--- src/rtl/datapath_control_unit.sv ---
// Moore fetch/decode/execute sequencer for the 3-bus CPU datapath.
// Strobes are decoded from the state register and the latched IR opcode.
module datapath_control_unit #(
  parameter int TIMEOUT = 15,
  parameter int OPW     = 5
) (
  input  logic        Clock,
  input  logic        clear,
  input  logic [31:0] IR,
  input  logic        mem_rdy,
  input  logic        stop,
  output logic        PCout, Zhighout, Zlowout, HIout, LOout, MDRout, Cout, BAout,
  output logic        MARin, PCin, MDRin, IRin, Yin, HIin, LOin, Zin_high, Zin_low,
  output logic        Gra, Grb, Grc, Rin, Rout,
  output logic        IncPC, Read, Write,
  output logic [3:0]  operation,
  output logic        run,
  output logic        illegal_op,
  output logic        mem_fault
);
  localparam int CW = $clog2(TIMEOUT + 1);
  localparam logic [CW-1:0] TLAST = CW'(TIMEOUT - 1);

  typedef enum logic [3:0] {
    S_RESET, S_T0, S_T1, S_T2, S_T3, S_E1, S_E2, S_E3, S_E4, S_E5, S_PAUSE, S_HALT
  } state_e;

  typedef enum logic [3:0] {
    C_R, C_I, C_U, C_MD, C_LDI, C_LD, C_ST, C_NOP, C_HALT, C_ILL
  } cls_e;

  state_e          state_q, state_d;
  logic [CW-1:0]   wcnt_q, wcnt_d;
  logic            fault_q, fault_d;

  logic [OPW-1:0]  opc;
  cls_e            cls;
  logic [3:0]      alu;
  state_e          last_st, done_st;
  logic            mem_step;
  logic            unused_ir;

  assign opc       = IR[31:32-OPW];
  assign unused_ir = ^IR[31-OPW:0];

  always_comb begin
    cls = C_ILL;
    alu = 4'd0;
    case (opc)
      5'd3, 5'd4, 5'd5, 5'd6, 5'd7, 5'd8, 5'd9, 5'd10: begin cls = C_R; alu = opc[3:0]; end
      5'd11: begin cls = C_I;  alu = 4'b0011; end
      5'd12: begin cls = C_I;  alu = 4'b0101; end
      5'd13: begin cls = C_I;  alu = 4'b0110; end
      5'd16: begin cls = C_U;  alu = 4'b1011; end
      5'd17: begin cls = C_U;  alu = 4'b1100; end
      5'd14, 5'd15: begin cls = C_MD; alu = opc[3:0]; end
      5'd1:  begin cls = C_LDI; alu = 4'b0011; end
      5'd0:  begin cls = C_LD;  alu = 4'b0011; end
      5'd2:  begin cls = C_ST;  alu = 4'b0011; end
      5'd24: cls = C_NOP;
      5'd25: cls = C_HALT;
      default: cls = C_ILL;
    endcase
  end

  always_comb begin
    case (cls)
      C_R, C_I, C_LDI: last_st = S_E3;
      C_U:             last_st = S_E2;
      C_MD:            last_st = S_E4;
      C_LD, C_ST:      last_st = S_E5;
      default:         last_st = S_E1;
    endcase
  end

  assign done_st  = stop ? S_PAUSE : S_T0;
  assign mem_step = (state_q == S_T2) ||
                    (state_q == S_E4 && cls == C_LD) ||
                    (state_q == S_E5 && cls == C_ST);

  always_comb begin
    state_d = state_q;
    wcnt_d  = '0;
    fault_d = fault_q;
    case (state_q)
      S_RESET: state_d = S_T0;
      S_T0:    state_d = S_T1;
      S_T1:    state_d = S_T2;
      S_T2:    state_d = S_T3;
      S_T3:    state_d = (cls == C_NOP) ? done_st : (cls == C_HALT) ? S_HALT : S_E1;
      S_E1:    state_d = (last_st == S_E1) ? done_st : S_E2;
      S_E2:    state_d = (last_st == S_E2) ? done_st : S_E3;
      S_E3:    state_d = (last_st == S_E3) ? done_st : S_E4;
      S_E4:    state_d = (last_st == S_E4) ? done_st : S_E5;
      S_E5:    state_d = done_st;
      S_PAUSE: state_d = stop ? S_PAUSE : S_T0;
      S_HALT:  state_d = S_HALT;
      default: state_d = S_RESET;
    endcase
    // Memory steps hold until mem_rdy; the counter restarts on every step change.
    if (mem_step && !mem_rdy) begin
      if (wcnt_q == TLAST) begin
        state_d = S_HALT;
        fault_d = 1'b1;
      end else begin
        state_d = state_q;
        wcnt_d  = wcnt_q + 1'b1;
      end
    end
  end

  always_ff @(posedge Clock or negedge clear) begin
    if (!clear) begin
      state_q <= S_RESET;
      wcnt_q  <= '0;
      fault_q <= 1'b0;
    end else begin
      state_q <= state_d;
      wcnt_q  <= wcnt_d;
      fault_q <= fault_d;
    end
  end

  always_comb begin
    {PCout, Zhighout, Zlowout, HIout, LOout, MDRout, Cout, BAout} = '0;
    {MARin, PCin, MDRin, IRin, Yin, HIin, LOin, Zin_high, Zin_low} = '0;
    {Gra, Grb, Grc, Rin, Rout, IncPC, Read, Write} = '0;
    operation  = 4'd0;
    illegal_op = 1'b0;
    case (state_q)
      S_T0: begin PCout = 1'b1; MARin = 1'b1; IncPC = 1'b1; Zin_low = 1'b1; end
      S_T1: begin Zlowout = 1'b1; PCin = 1'b1; end
      S_T2: begin Read = 1'b1; MDRin = 1'b1; end
      S_T3: begin MDRout = 1'b1; IRin = 1'b1; end
      S_E1: case (cls)
        C_R, C_I:          begin Grb = 1'b1; Rout = 1'b1; Yin = 1'b1; end
        C_U:               begin Grb = 1'b1; Rout = 1'b1; Zin_low = 1'b1; operation = alu; end
        C_MD:              begin Gra = 1'b1; Rout = 1'b1; Yin = 1'b1; end
        C_LDI, C_LD, C_ST: begin Grb = 1'b1; BAout = 1'b1; Yin = 1'b1; end
        C_ILL:             illegal_op = 1'b1;
        default: ;
      endcase
      S_E2: case (cls)
        C_R:                    begin Grc = 1'b1; Rout = 1'b1; Zin_low = 1'b1; operation = alu; end
        C_I, C_LDI, C_LD, C_ST: begin Cout = 1'b1; Zin_low = 1'b1; operation = alu; end
        C_U:                    begin Zlowout = 1'b1; Gra = 1'b1; Rin = 1'b1; end
        C_MD: begin
          Grb = 1'b1; Rout = 1'b1; Zin_low = 1'b1; Zin_high = 1'b1; operation = alu;
        end
        default: ;
      endcase
      S_E3: case (cls)
        C_R, C_I, C_LDI: begin Zlowout = 1'b1; Gra = 1'b1; Rin = 1'b1; end
        C_MD:            begin Zlowout = 1'b1; LOin = 1'b1; end
        C_LD, C_ST:      begin Zlowout = 1'b1; MARin = 1'b1; end
        default: ;
      endcase
      S_E4: case (cls)
        C_MD: begin Zhighout = 1'b1; HIin = 1'b1; end
        C_LD: begin Read = 1'b1; MDRin = 1'b1; end
        C_ST: begin Gra = 1'b1; Rout = 1'b1; MDRin = 1'b1; end
        default: ;
      endcase
      S_E5: case (cls)
        C_LD: begin MDRout = 1'b1; Gra = 1'b1; Rin = 1'b1; end
        C_ST: Write = 1'b1;
        default: ;
      endcase
      default: ;
    endcase
  end

  assign run       = (state_q != S_RESET) && (state_q != S_PAUSE) && (state_q != S_HALT);
  assign mem_fault = fault_q;
endmodule

--- config.mk ---
export PLATFORM = asap7
export DESIGN_NAME = datapath_control_unit
export DESIGN_NICKNAME = d
export VERILOG_FILES = /design/src/rtl/datapath_control_unit.sv
export SDC_FILE = /design/constraint.sdc
export NUM_CORES = 1
export LEC_CHECK = 0
export BUFFER_PORTS_ARGS = -buffer_cell BUFx3_ASAP7_75t_R
export CAP_MARGIN = 5
export CORE_UTILIZATION = 42
export CORNER = WC
export CTS_BUF_LIST = BUFx4_ASAP7_75t_R BUFx8_ASAP7_75t_R
export DETAILED_ROUTE_END_ITERATION = 16
export PLACE_DENSITY = 0.8
export REMOVE_ABC_BUFFERS = 1
export SYNTH_ARGS = -nofsm -noshare
export SYNTH_HDL_FRONTEND = slang
export SYNTH_SLANG_ARGS = --single-unit
--- constraint.sdc ---
# times in ps, capacitances in fF
create_clock -name Clock -period 410 [get_ports Clock]
set_clock_uncertainty 5 [all_clocks]
set_input_delay 20.5 -clock Clock [delete_from_list [all_inputs] [get_ports Clock]]
set_output_delay 20.5 -clock Clock [all_outputs]
set_load 3 [all_outputs]
==> flow_summary.yaml, run 1 <==
layout:
  instances_no_fill: 321
  num-fill-cells: 212
  drive_gt1_frac: 0.554
  multi_input_area_um2: 14.7
  fin_nets: 308
  antenna_cells: 0
  fin_area_um2: 30.2
  layout.area.seq_um2: 3.41
  syn_to_final_growth_pct: 50.4
critical_path:
  worstSetupStartpoint: "state_q[1]$_DFFE_PN0P_"
  path_cells: "BUFx6f -> NAND2x2 -> BUFx3 -> OR5x1 -> BUFx3 -> NAND2x1 -> BUFx3"
  cp.arrival_ps: 435
  r2r-end: "state_q[1]$_DFFE_PN0P_"
  worstSetupPathType: "flip-flop to primary output"
  rr_startpoint: "state_q[1]$_DFFE_PN0P_"
  start_kind: "flip-flop"
  required_ps: 385
  cpMostUsedCell: "BUFx3"
  reg2reg_slack_ps: -46
  cp_slowest_cell: "DFFASRHQNx1"
  cpPeakStageDelay_ps: 109
  worstSetupEndpoint: "MDRin"
  reg2reg_depth: 7
  crit_path_end_kind: "primary output"
  critical_path.max_fanout: 3
yosys:
  ys_types: 37
  synth-seq-area-share: 0.170
  yosysWarnings: 1
  synth_area_um2: 20.0
  ys_ff_latch: 9
  synth_fa_ha_area_frac: 0.00655
  synth-simple-area-share: 0.392
  synth_flop_cell: "DFFASRHQNx1"
  synth_compound_area_frac: 0.285
  async_flop_share: 1.00
  synth_comb_area_leader: "simple AND/OR/NAND/NOR gates"
  synth_xor_area_frac: 0.0240
  postSynthAreaPerCell_um2: 0.108
  syn_inst: 186
global_route:
  grt_pass1_vias: 1923
  overflow: 0
  grt_max_degree: 17
  grt_usage: 0.0886
  grt_pass1_wl_um: 903
timing:
  worstMarginPinSlew_ps: 97.6
  slew_viol_final: 0
  final.setup.tns_ps: -765
  setup_slack_ps: -50.8
  max_freq_ghz: 2.17
  period_minus_slack_ps: 461
  hold_viol_final: 0
  relSlewSlack: 0.695
  setup_viol: 29
  period_share: 1.12
  rsz0062_at_grt: "yes"
power_and_ir_drop:
  vdd_drop_max_mv: 2.72
  p_int_uw: 158
  clkPwrFrac: 0.077
  combPwrFrac: 0.818
  seq_power_share: 0.105
  p_sw_uw: 119
  p_sw_frac: 0.429
  leakage_nw: 466
  p_per_area_mw_per_mm2: 9190
floorplanning:
  core_um2: 46.3
  die-area_um2: 79.4
  rows: 25
  die_y_um: 8.91
  io_pins: 68
  die_w_um: 8.91
  initial_core_util: 0.433
cts:
  cts-root-buf: "BUFx4"
  clock_latency_ps: 68
  cts_htree_levels: 1
  path_clk_slew_ps: 23
  cts_tree: "built"
  cts_made_buffers: 3
  cts_buffer_depth: 2
  cts_num_sinks: 9
detailed_routing:
  ant_nets: 0
  num_vias: 2134
  firstDrtPassIters: 3
  drtIter0Drc: 55
  wl_per_cell_um: 1.79
  drc_errors: 0
  drt-vias-per-instance: 6.65
  wl_um: 574
job:
  cap_viol_max_count: 0
place:
  place_inst: 291
  place_ws_ps: -6.85
  placed_area_um2: 25.7
  io_buffer_count: 38
  place.gp.congestion: 0.488
  place_hpwl_um: 393
status:
  status: "complete, but fails checks"
  violations: "negative setup slack"
min_path:
  hp-start: "mem_rdy"
  holdCritPathClass: "input port to flip-flop"
per-layer routing:
metal,track usage,vias to the layer above,wire length [um]
M4,0.0168,30,60
M2,0.189,1118,184
M6,0,0,0
M1,-,812,-
M3,0.197,174,310
M7,0,-,0
M5,0.0220,0,19
worst max-delay path: cells and delay by family, from the launching register on:
kind | cells | cell delay [ps]
buffers and inverters | 4 | 140
AND/OR/NAND/NOR | 3 | 117
flip-flops | 1 | 109
worst min path at each step:
stage / endpoint / depth (start not counted)
floorplan: mem_fault$_DFFE_PN0P_ / 0
global placement: wcnt_q[0]$_DFF_PN0_ / 1
detailed placement: state_q[1]$_DFFE_PN0P_ / 1
CTS: state_q[2]$_DFFE_PN0P_ / 4
global route: state_q[2]$_DFFE_PN0P_ / 4
finish: state_q[2]$_DFFE_PN0P_ / 4
cells in the final DEF, fill, tap and decap left out, types with 5 or more instances in the layout:
master	synthesis	routed
AND2x2	17	14
AND3x1	9	8
AO21x1	15	15
BUFx2	16	27
BUFx3	0	41
BUFx6f	2	22
DFFASRHQNx1	9	9
INVx1	18	13
INVx2	0	5
NAND2x1	14	12
NOR2x1	9	8
OA21x2	9	9
OAI21x1	6	6
OR2x2	7	7
OR3x1	8	8
OR4x1	7	7
TIEHIx1	1	9
per-stage QoR:
step,utilization,power (mW),hold WS [ps]
finish,0.651,0.277,11.2
CTS,0.623,0.255,7.68
global placement,0.555,0.198,13.1
detailed placement,0.555,0.200,13.4
global route,0.651,0.285,13.9
floorplan,-,0.145,-12.7
repair_timing:
item / 4_1_cts / 5_1_grt
resized for setup: 38 / 21
hold buffers: 4 / 0
endpoints found under the hold margin: 11 / 0
endpoints found under the setup margin: 23 / 31
setup buffers: 17 / 6
pin swaps: 17 / 11
power by group through the flow:
stage	logic [mW]	registers [mW]	clock network [mW]
floorplan	0.105	0.0396	0
detailed placement	0.171	0.0284	0
global placement	0.170	0.0284	0
finish	0.227	0.0291	0.0214
global route	0.233	0.0296	0.0223
CTS	0.205	0.0289	0.0210
state kept, by name, summed over array words and instances, names as in the netlist:
name and flops:
state_q 4, mem_fault 1, wcnt_q 4
cell usage after synthesis (2+ instances only):
library cell | count | area [um^2]
AOI22x1 | 3 | 0.437
OR5x1 | 4 | 0.467
AND3x1 | 9 | 0.787
AND2x2 | 17 | 1.49
INVx1 | 18 | 0.787
XNOR2x2 | 2 | 0.321
NAND2x1 | 14 | 1.22
AND4x1 | 4 | 0.408
OR4x1 | 7 | 0.714
DFFASRHQNx1 | 9 | 3.41
OAI21x1 | 6 | 0.700
AOI21x1 | 3 | 0.350
AO21x1 | 15 | 1.31
OR3x1 | 8 | 0.700
BUFx2 | 16 | 1.17
BUFx6f | 2 | 0.292
AO221x1 | 2 | 0.292
AO32x1 | 2 | 0.233
NOR2x1 | 9 | 0.787
OA21x2 | 9 | 0.919
OR2x2 | 7 | 0.612
AND5x1 | 2 | 0.233
OA211x2 | 4 | 0.467
cell type report:
type                            instances  area share
Timing Repair Buffer                   91       0.294
Multi-Input combinational cell        138       0.486
Inverter                               18      0.0285
Tie cell                               11      0.0160
Sequential cell                         9       0.113
Tap cell                               50      0.0484
Clock buffer                            4      0.0135
cells by family (layout without fill, tap and decap cells):
logic type / after synthesis / after routing
AND/OR/NAND/NOR: 84 / 84
AO/OA/AOI/OAI: 50 / 50
buffers and inverters: 37 / 113
flip-flops: 9 / 9
XOR/XNOR: 3 / 3
other: 2 / 11
adder cells (fa/ha/maj): 1 / 1
Note: power is estimated with default switching activity, not from simulation.
==> run 2, diff against run 1 <==
CORE_UTILIZATION = 46   (was 42)
PLACE_DENSITY = 0.85   (was 0.8)
==> flow_summary.yaml, run 2 (synthesis gave the netlist of run 1 again) <==
place:
  placed_area_um2: 26.7
  place_hpwl_um: 396
  place_ws_ps: 2.72
  io_buffer_count: 38
  place_inst: 301
  place.gp.congestion: 0.505
cts:
  cts_htree_levels: 1
  clock_latency_ps: 68
  path_clk_slew_ps: 21
  cts_buffer_depth: 2
  cts_num_sinks: 9
  cts-root-buf: "BUFx4"
  cts_made_buffers: 3
  cts_tree: "built"
power_and_ir_drop:
  leakage_nw: 503
  p_per_area_mw_per_mm2: 9240
  finalPower_uw: 290
  vdd_drop_max_mv: 2.27
global_route:
  grt_pass1_vias: 1981
  grt_usage: 0.0927
  grt_pass1_wl_um: 917
  grt_max_degree: 13
  overflow: 0
layout:
  utilization: 0.742
  fin_nets: 321
  final_cell_mix: "BUFx3 (39), BUFx2 (36), BUFx6f (28), INVx1 (15), AO21x1 (15)"
  layout_commonest_cell: "BUFx3"
  fin_area_um2: 31.4
  drive_gt1_frac: 0.563
  syn_to_final_growth_pct: 56.8
  antenna_cells: 0
  instances_no_fill: 332
timing:
  whs_ps: 13.2
  period_minus_slack_ps: 459
  hold_viol_final: 0
  setup_viol: 28
  worstMarginPinSlew_ps: 81.4
  period_share: 1.12
  relSlewSlack: 0.746
  final.setup.tns_ps: -735
  max_freq_ghz: 2.18
  slew_viol_final: 0
  setup_slack_ps: -49.5
  rsz0062_at_grt: "yes"
critical_path:
  path_cells: "BUFx6f -> INVx1 -> AND4x2 -> AO32x1 -> INVx1 -> AOI21x1 -> BUFx3"
  worstSetupPathType: "flip-flop to primary output"
  crit_path_end_kind: "primary output"
  cp.arrival_ps: 434
  critical_path.max_fanout: 8
  required_ps: 385
  worst-path-buf-inv: 4
  crit_family: "buffers and inverters"
  cpMostUsedCell: "INVx1"
  start_kind: "flip-flop"
  cp_slowest_cell: "DFFASRHQNx1"
  reg2reg_slack_ps: -22
  cpPeakStageDelay_ps: 99
floorplanning:
  rows: 24
  die_w_um: 8.60
  io_pins: 68
  initial_core_util: 0.473
  die_y_um: 8.60
  die-area_um2: 74.0
  core_um2: 42.3
detailed_routing:
  drc_errors: 0
  wl_um: 582
  ant_nets: 0
  firstDrtPassIters: 2
  drtIter0Drc: 41
  num_vias: 2204
  wl_per_cell_um: 1.75
  drt-vias-per-instance: 6.64
status:
  status: "complete, but fails checks"
  violations: "negative setup slack"
job:
  cap_viol_max_count: 0
min_path:
  holdCritPathClass: "input port to flip-flop"
[run 2: layout make-up]
class	instances	area (um^2)
multi-input cells	138	14.7
fillers	194	10.9
repair buffers	104	10.2
flip-flops and latches	9	3.41
well taps	48	1.40
inverters	18	0.831
tie cells	11	0.481
clock buffers	4	0.408
[run 2: layer usage]
metal / GRT usage / share of wire / wire [um]
M7: 0 / 0 / 0
M6: 0 / 0 / 0
M5: 0.0155 / 0.027 / 16
M4: 0.0176 / 0.13 / 74
M3: 0.205 / 0.50 / 292
M2: 0.203 / 0.34 / 198
[run 2: report_power, final]
| part | switching [mW] | internal [mW] | leakage, nW | total [mW] |
|---|---|---|---|---|
| combinational | 0.108 | 0.133 | 478 | 0.242 |
| sequential | 0.00443 | 0.0231 | 18.4 | 0.0275 |
| clock | 0.00722 | 0.0136 | 6.60 | 0.0208 |
| total | 0.120 | 0.170 | 503 | 0.290 |
[run 2: path summary, 6_finish.rpt]
| path | endpoint | cells past startpoint | startpoint |
|---|---|---|---|
| worst max-delay path | operation[0] | 7 | state_q[0]$_DFFE_PN0P_ |
| worst min-delay path | mem_fault$_DFFE_PN0P_ | 4 | mem_rdy |
| worst max register to register | wcnt_q[2]$_DFF_PN0_ | 7 | state_q[3]$_DFFE_PN0P_ |
| worst min register to register | mem_fault$_DFFE_PN0P_ | 2 | mem_fault$_DFFE_PN0P_ |
| max in group asynchronous | state_q[0]$_DFFE_PN0P_ | 4 | clear |
| min in group asynchronous | wcnt_q[1]$_DFF_PN0_ | 4 | clear |
[run 2: worst min-delay path, delay by kind of cell]
kind | cells | cell delay (ps)
buffers and inverters | 2 | 44
AO/OA/AOI/OAI | 2 | 44
[run 2: what timing repair did]
item | 4_1_cts | 5_1_grt
gates resized for setup | 33 | 27
hold endpoints to repair | 10 | 0
pin swaps | 17 | 15
hold buffers | 4 | 0
endpoints found under the setup margin | 25 | 36
setup buffers | 17 | 7
==> run 3, diff against run 2 <==
CORE_UTILIZATION = 55   (was 46)
HOLD_SLACK_MARGIN = 2.0   (was not set)
PLACE_DENSITY = 0.95   (was 0.85)
REMOVE_ABC_BUFFERS = not set   (was 1)
clock period = 570 ps   (was 410 ps; I/O delays follow)
==> flow_summary.yaml, run 3 (synthesis gave the netlist of run 1 again) <==
cts:
  cts_htree_levels: 1
  cts_num_sinks: 9
  cts-root-buf: "BUFx4"
  cts_buffer_depth: 2
  cts_tree: "built"
  cts_made_buffers: 3
  post_cts_resized: 0
  path_clk_slew_ps: 21
  clock_latency_ps: 67
floorplanning:
  rows: 22
  core_um2: 35.6
  die-area_um2: 64.6
  die_w_um: 8.04
  io_pins: 68
  die_y_um: 8.04
  initial_core_util: 0.563
place:
  io_buffer_count: 38
  place_hpwl_um: 369
  placed_area_um2: 23.8
  place.gp.congestion: 0.527
timing:
  setup_viol: 0
  final.setup.tns_ps: 0
  rsz0062_at_grt: "no"
  hold_viol_final: 0
  period_share: 0.959
  slew_viol_final: 0
  worstMarginPinSlew_ps: 144
  period_minus_slack_ps: 547
  max_freq_ghz: 1.83
  relSlewSlack: 0.550
detailed_routing:
  wl_um: 451
  wl_m4_um: 58
  wirelength_m2_um: 138
  wl_m3_um: 240
  ant_nets: 0
  drt-vias-per-instance: 6.97
  wl_per_cell_um: 1.68
  firstDrtPassIters: 4
  drtIter0Drc: 89
  num_vias: 1874
  drc_errors: 0
  highest_layer: "M5"
layout:
  syn_to_final_growth_pct: 22.0
  layout_commonest_cell: "BUFx3"
  layout.area.seq_um2: 3.41
  multi_input_area_um2: 14.2
  num-fill-cells: 190
  final_cell_mix: "BUFx3 (38), INVx1 (18), AND2x2 (17), AO21x1 (15), NAND2x1 (14)"
  fin_area_um2: 24.5
  drive_gt1_frac: 0.422
  fin_nets: 262
  antenna_cells: 0
global_route:
  grt_max_degree: 20
  overflow: 0
  grt_pass1_vias: 1722
  grt_pass1_wl_um: 758
  grt_usage: 0.0867
critical_path:
  start_kind: "flip-flop"
  critical_path.max_fanout: 11
  worstSetupStartpoint: "state_q[3]$_DFFE_PN0P_"
  rr_startpoint: "state_q[3]$_DFFE_PN0P_"
  reg2reg_slack_ps: 92
  cp.arrival_ps: 513
  worstSetupPathType: "flip-flop to primary output"
  required_ps: 537
  crit_path_end_kind: "primary output"
job:
  cap_viol_max_count: 0
power_and_ir_drop:
  finalPower_uw: 149
  clkPwrFrac: 0.098
  vdd_drop_max_mv: 1.78
  p_sw_frac: 0.469
  combPwrFrac: 0.733
  p_sw_uw: 69.9
  leakage_nw: 325
  p_per_area_mw_per_mm2: 6090
  seq_power_share: 0.169
  p_int_uw: 78.8
min_path:
  hp-start: "mem_rdy"
  holdCritPathClass: "input port to flip-flop"
status:
  status: "finished clean"
## run 3: worst max-delay path: stages, from the launching register on
cell and delay, ps:
DFFASRHQNx1 145, INVx1 76, NAND2x1 37, OR5x1 100, NAND2x1 28, AO21x1 28
BUFx3 31
## run 3: power by group through the flow
stage,Clock [mW],Combinational [mW],Sequential (mW)
2_1_floorplan,0,0.0920,0.0198
3_5_place_dp,0,0.108,0.0252
5_1_grt,0.0152,0.113,0.0257
4_1_cts,0.0147,0.109,0.0251
6_report,0.0147,0.109,0.0252
3_3_place_gp,0,0.107,0.0252
## run 3: path summary, 6_finish.rpt
kind	depth (start not counted)	endpoint
worst max-delay path	6	Rout
worst min-delay path	4	state_q[2]$_DFFE_PN0P_
worst max register to register	5	state_q[3]$_DFFE_PN0P_
worst min register to register	2	mem_fault$_DFFE_PN0P_
max in group asynchronous	4	wcnt_q[1]$_DFF_PN0_
min in group asynchronous	4	state_q[1]$_DFFE_PN0P_
## run 3: metrics by stage
step	instances	util	setup slack [ps]	hold WS, ps
3_3_place_gp	261	0.667	95.8	21.2
4_1_cts	269	0.687	25.7	17.6
3_5_place_dp	261	0.667	93.3	21.6
5_1_grt	269	0.687	4.63	20.5
6_report	269	0.687	23.4	18.4
2_1_floorplan	195	-	144	-4.75
## run 3: timing repair
item,in CTS,in global routing
hold buffers,4,0
setup endpoints to repair,0,0
hold endpoints to repair,11,0
setup buffers,0,0
## run 3: layout make-up
class / count / area share
Multi-Input combinational cell: 138 / 0.580
Clock buffer: 4 / 0.0167
Sequential cell: 9 / 0.139
Inverter: 18 / 0.0322
Timing Repair Buffer: 45 / 0.160
Tap cell: 44 / 0.0524
Tie cell: 11 / 0.0197
## run 3: per-layer routing
metal  vias up  GRT usage
M1         720          -
M7           -          0
M6           0          0
M5           0     0.0165
M4          29     0.0239
M2         960      0.184
M3         165      0.193
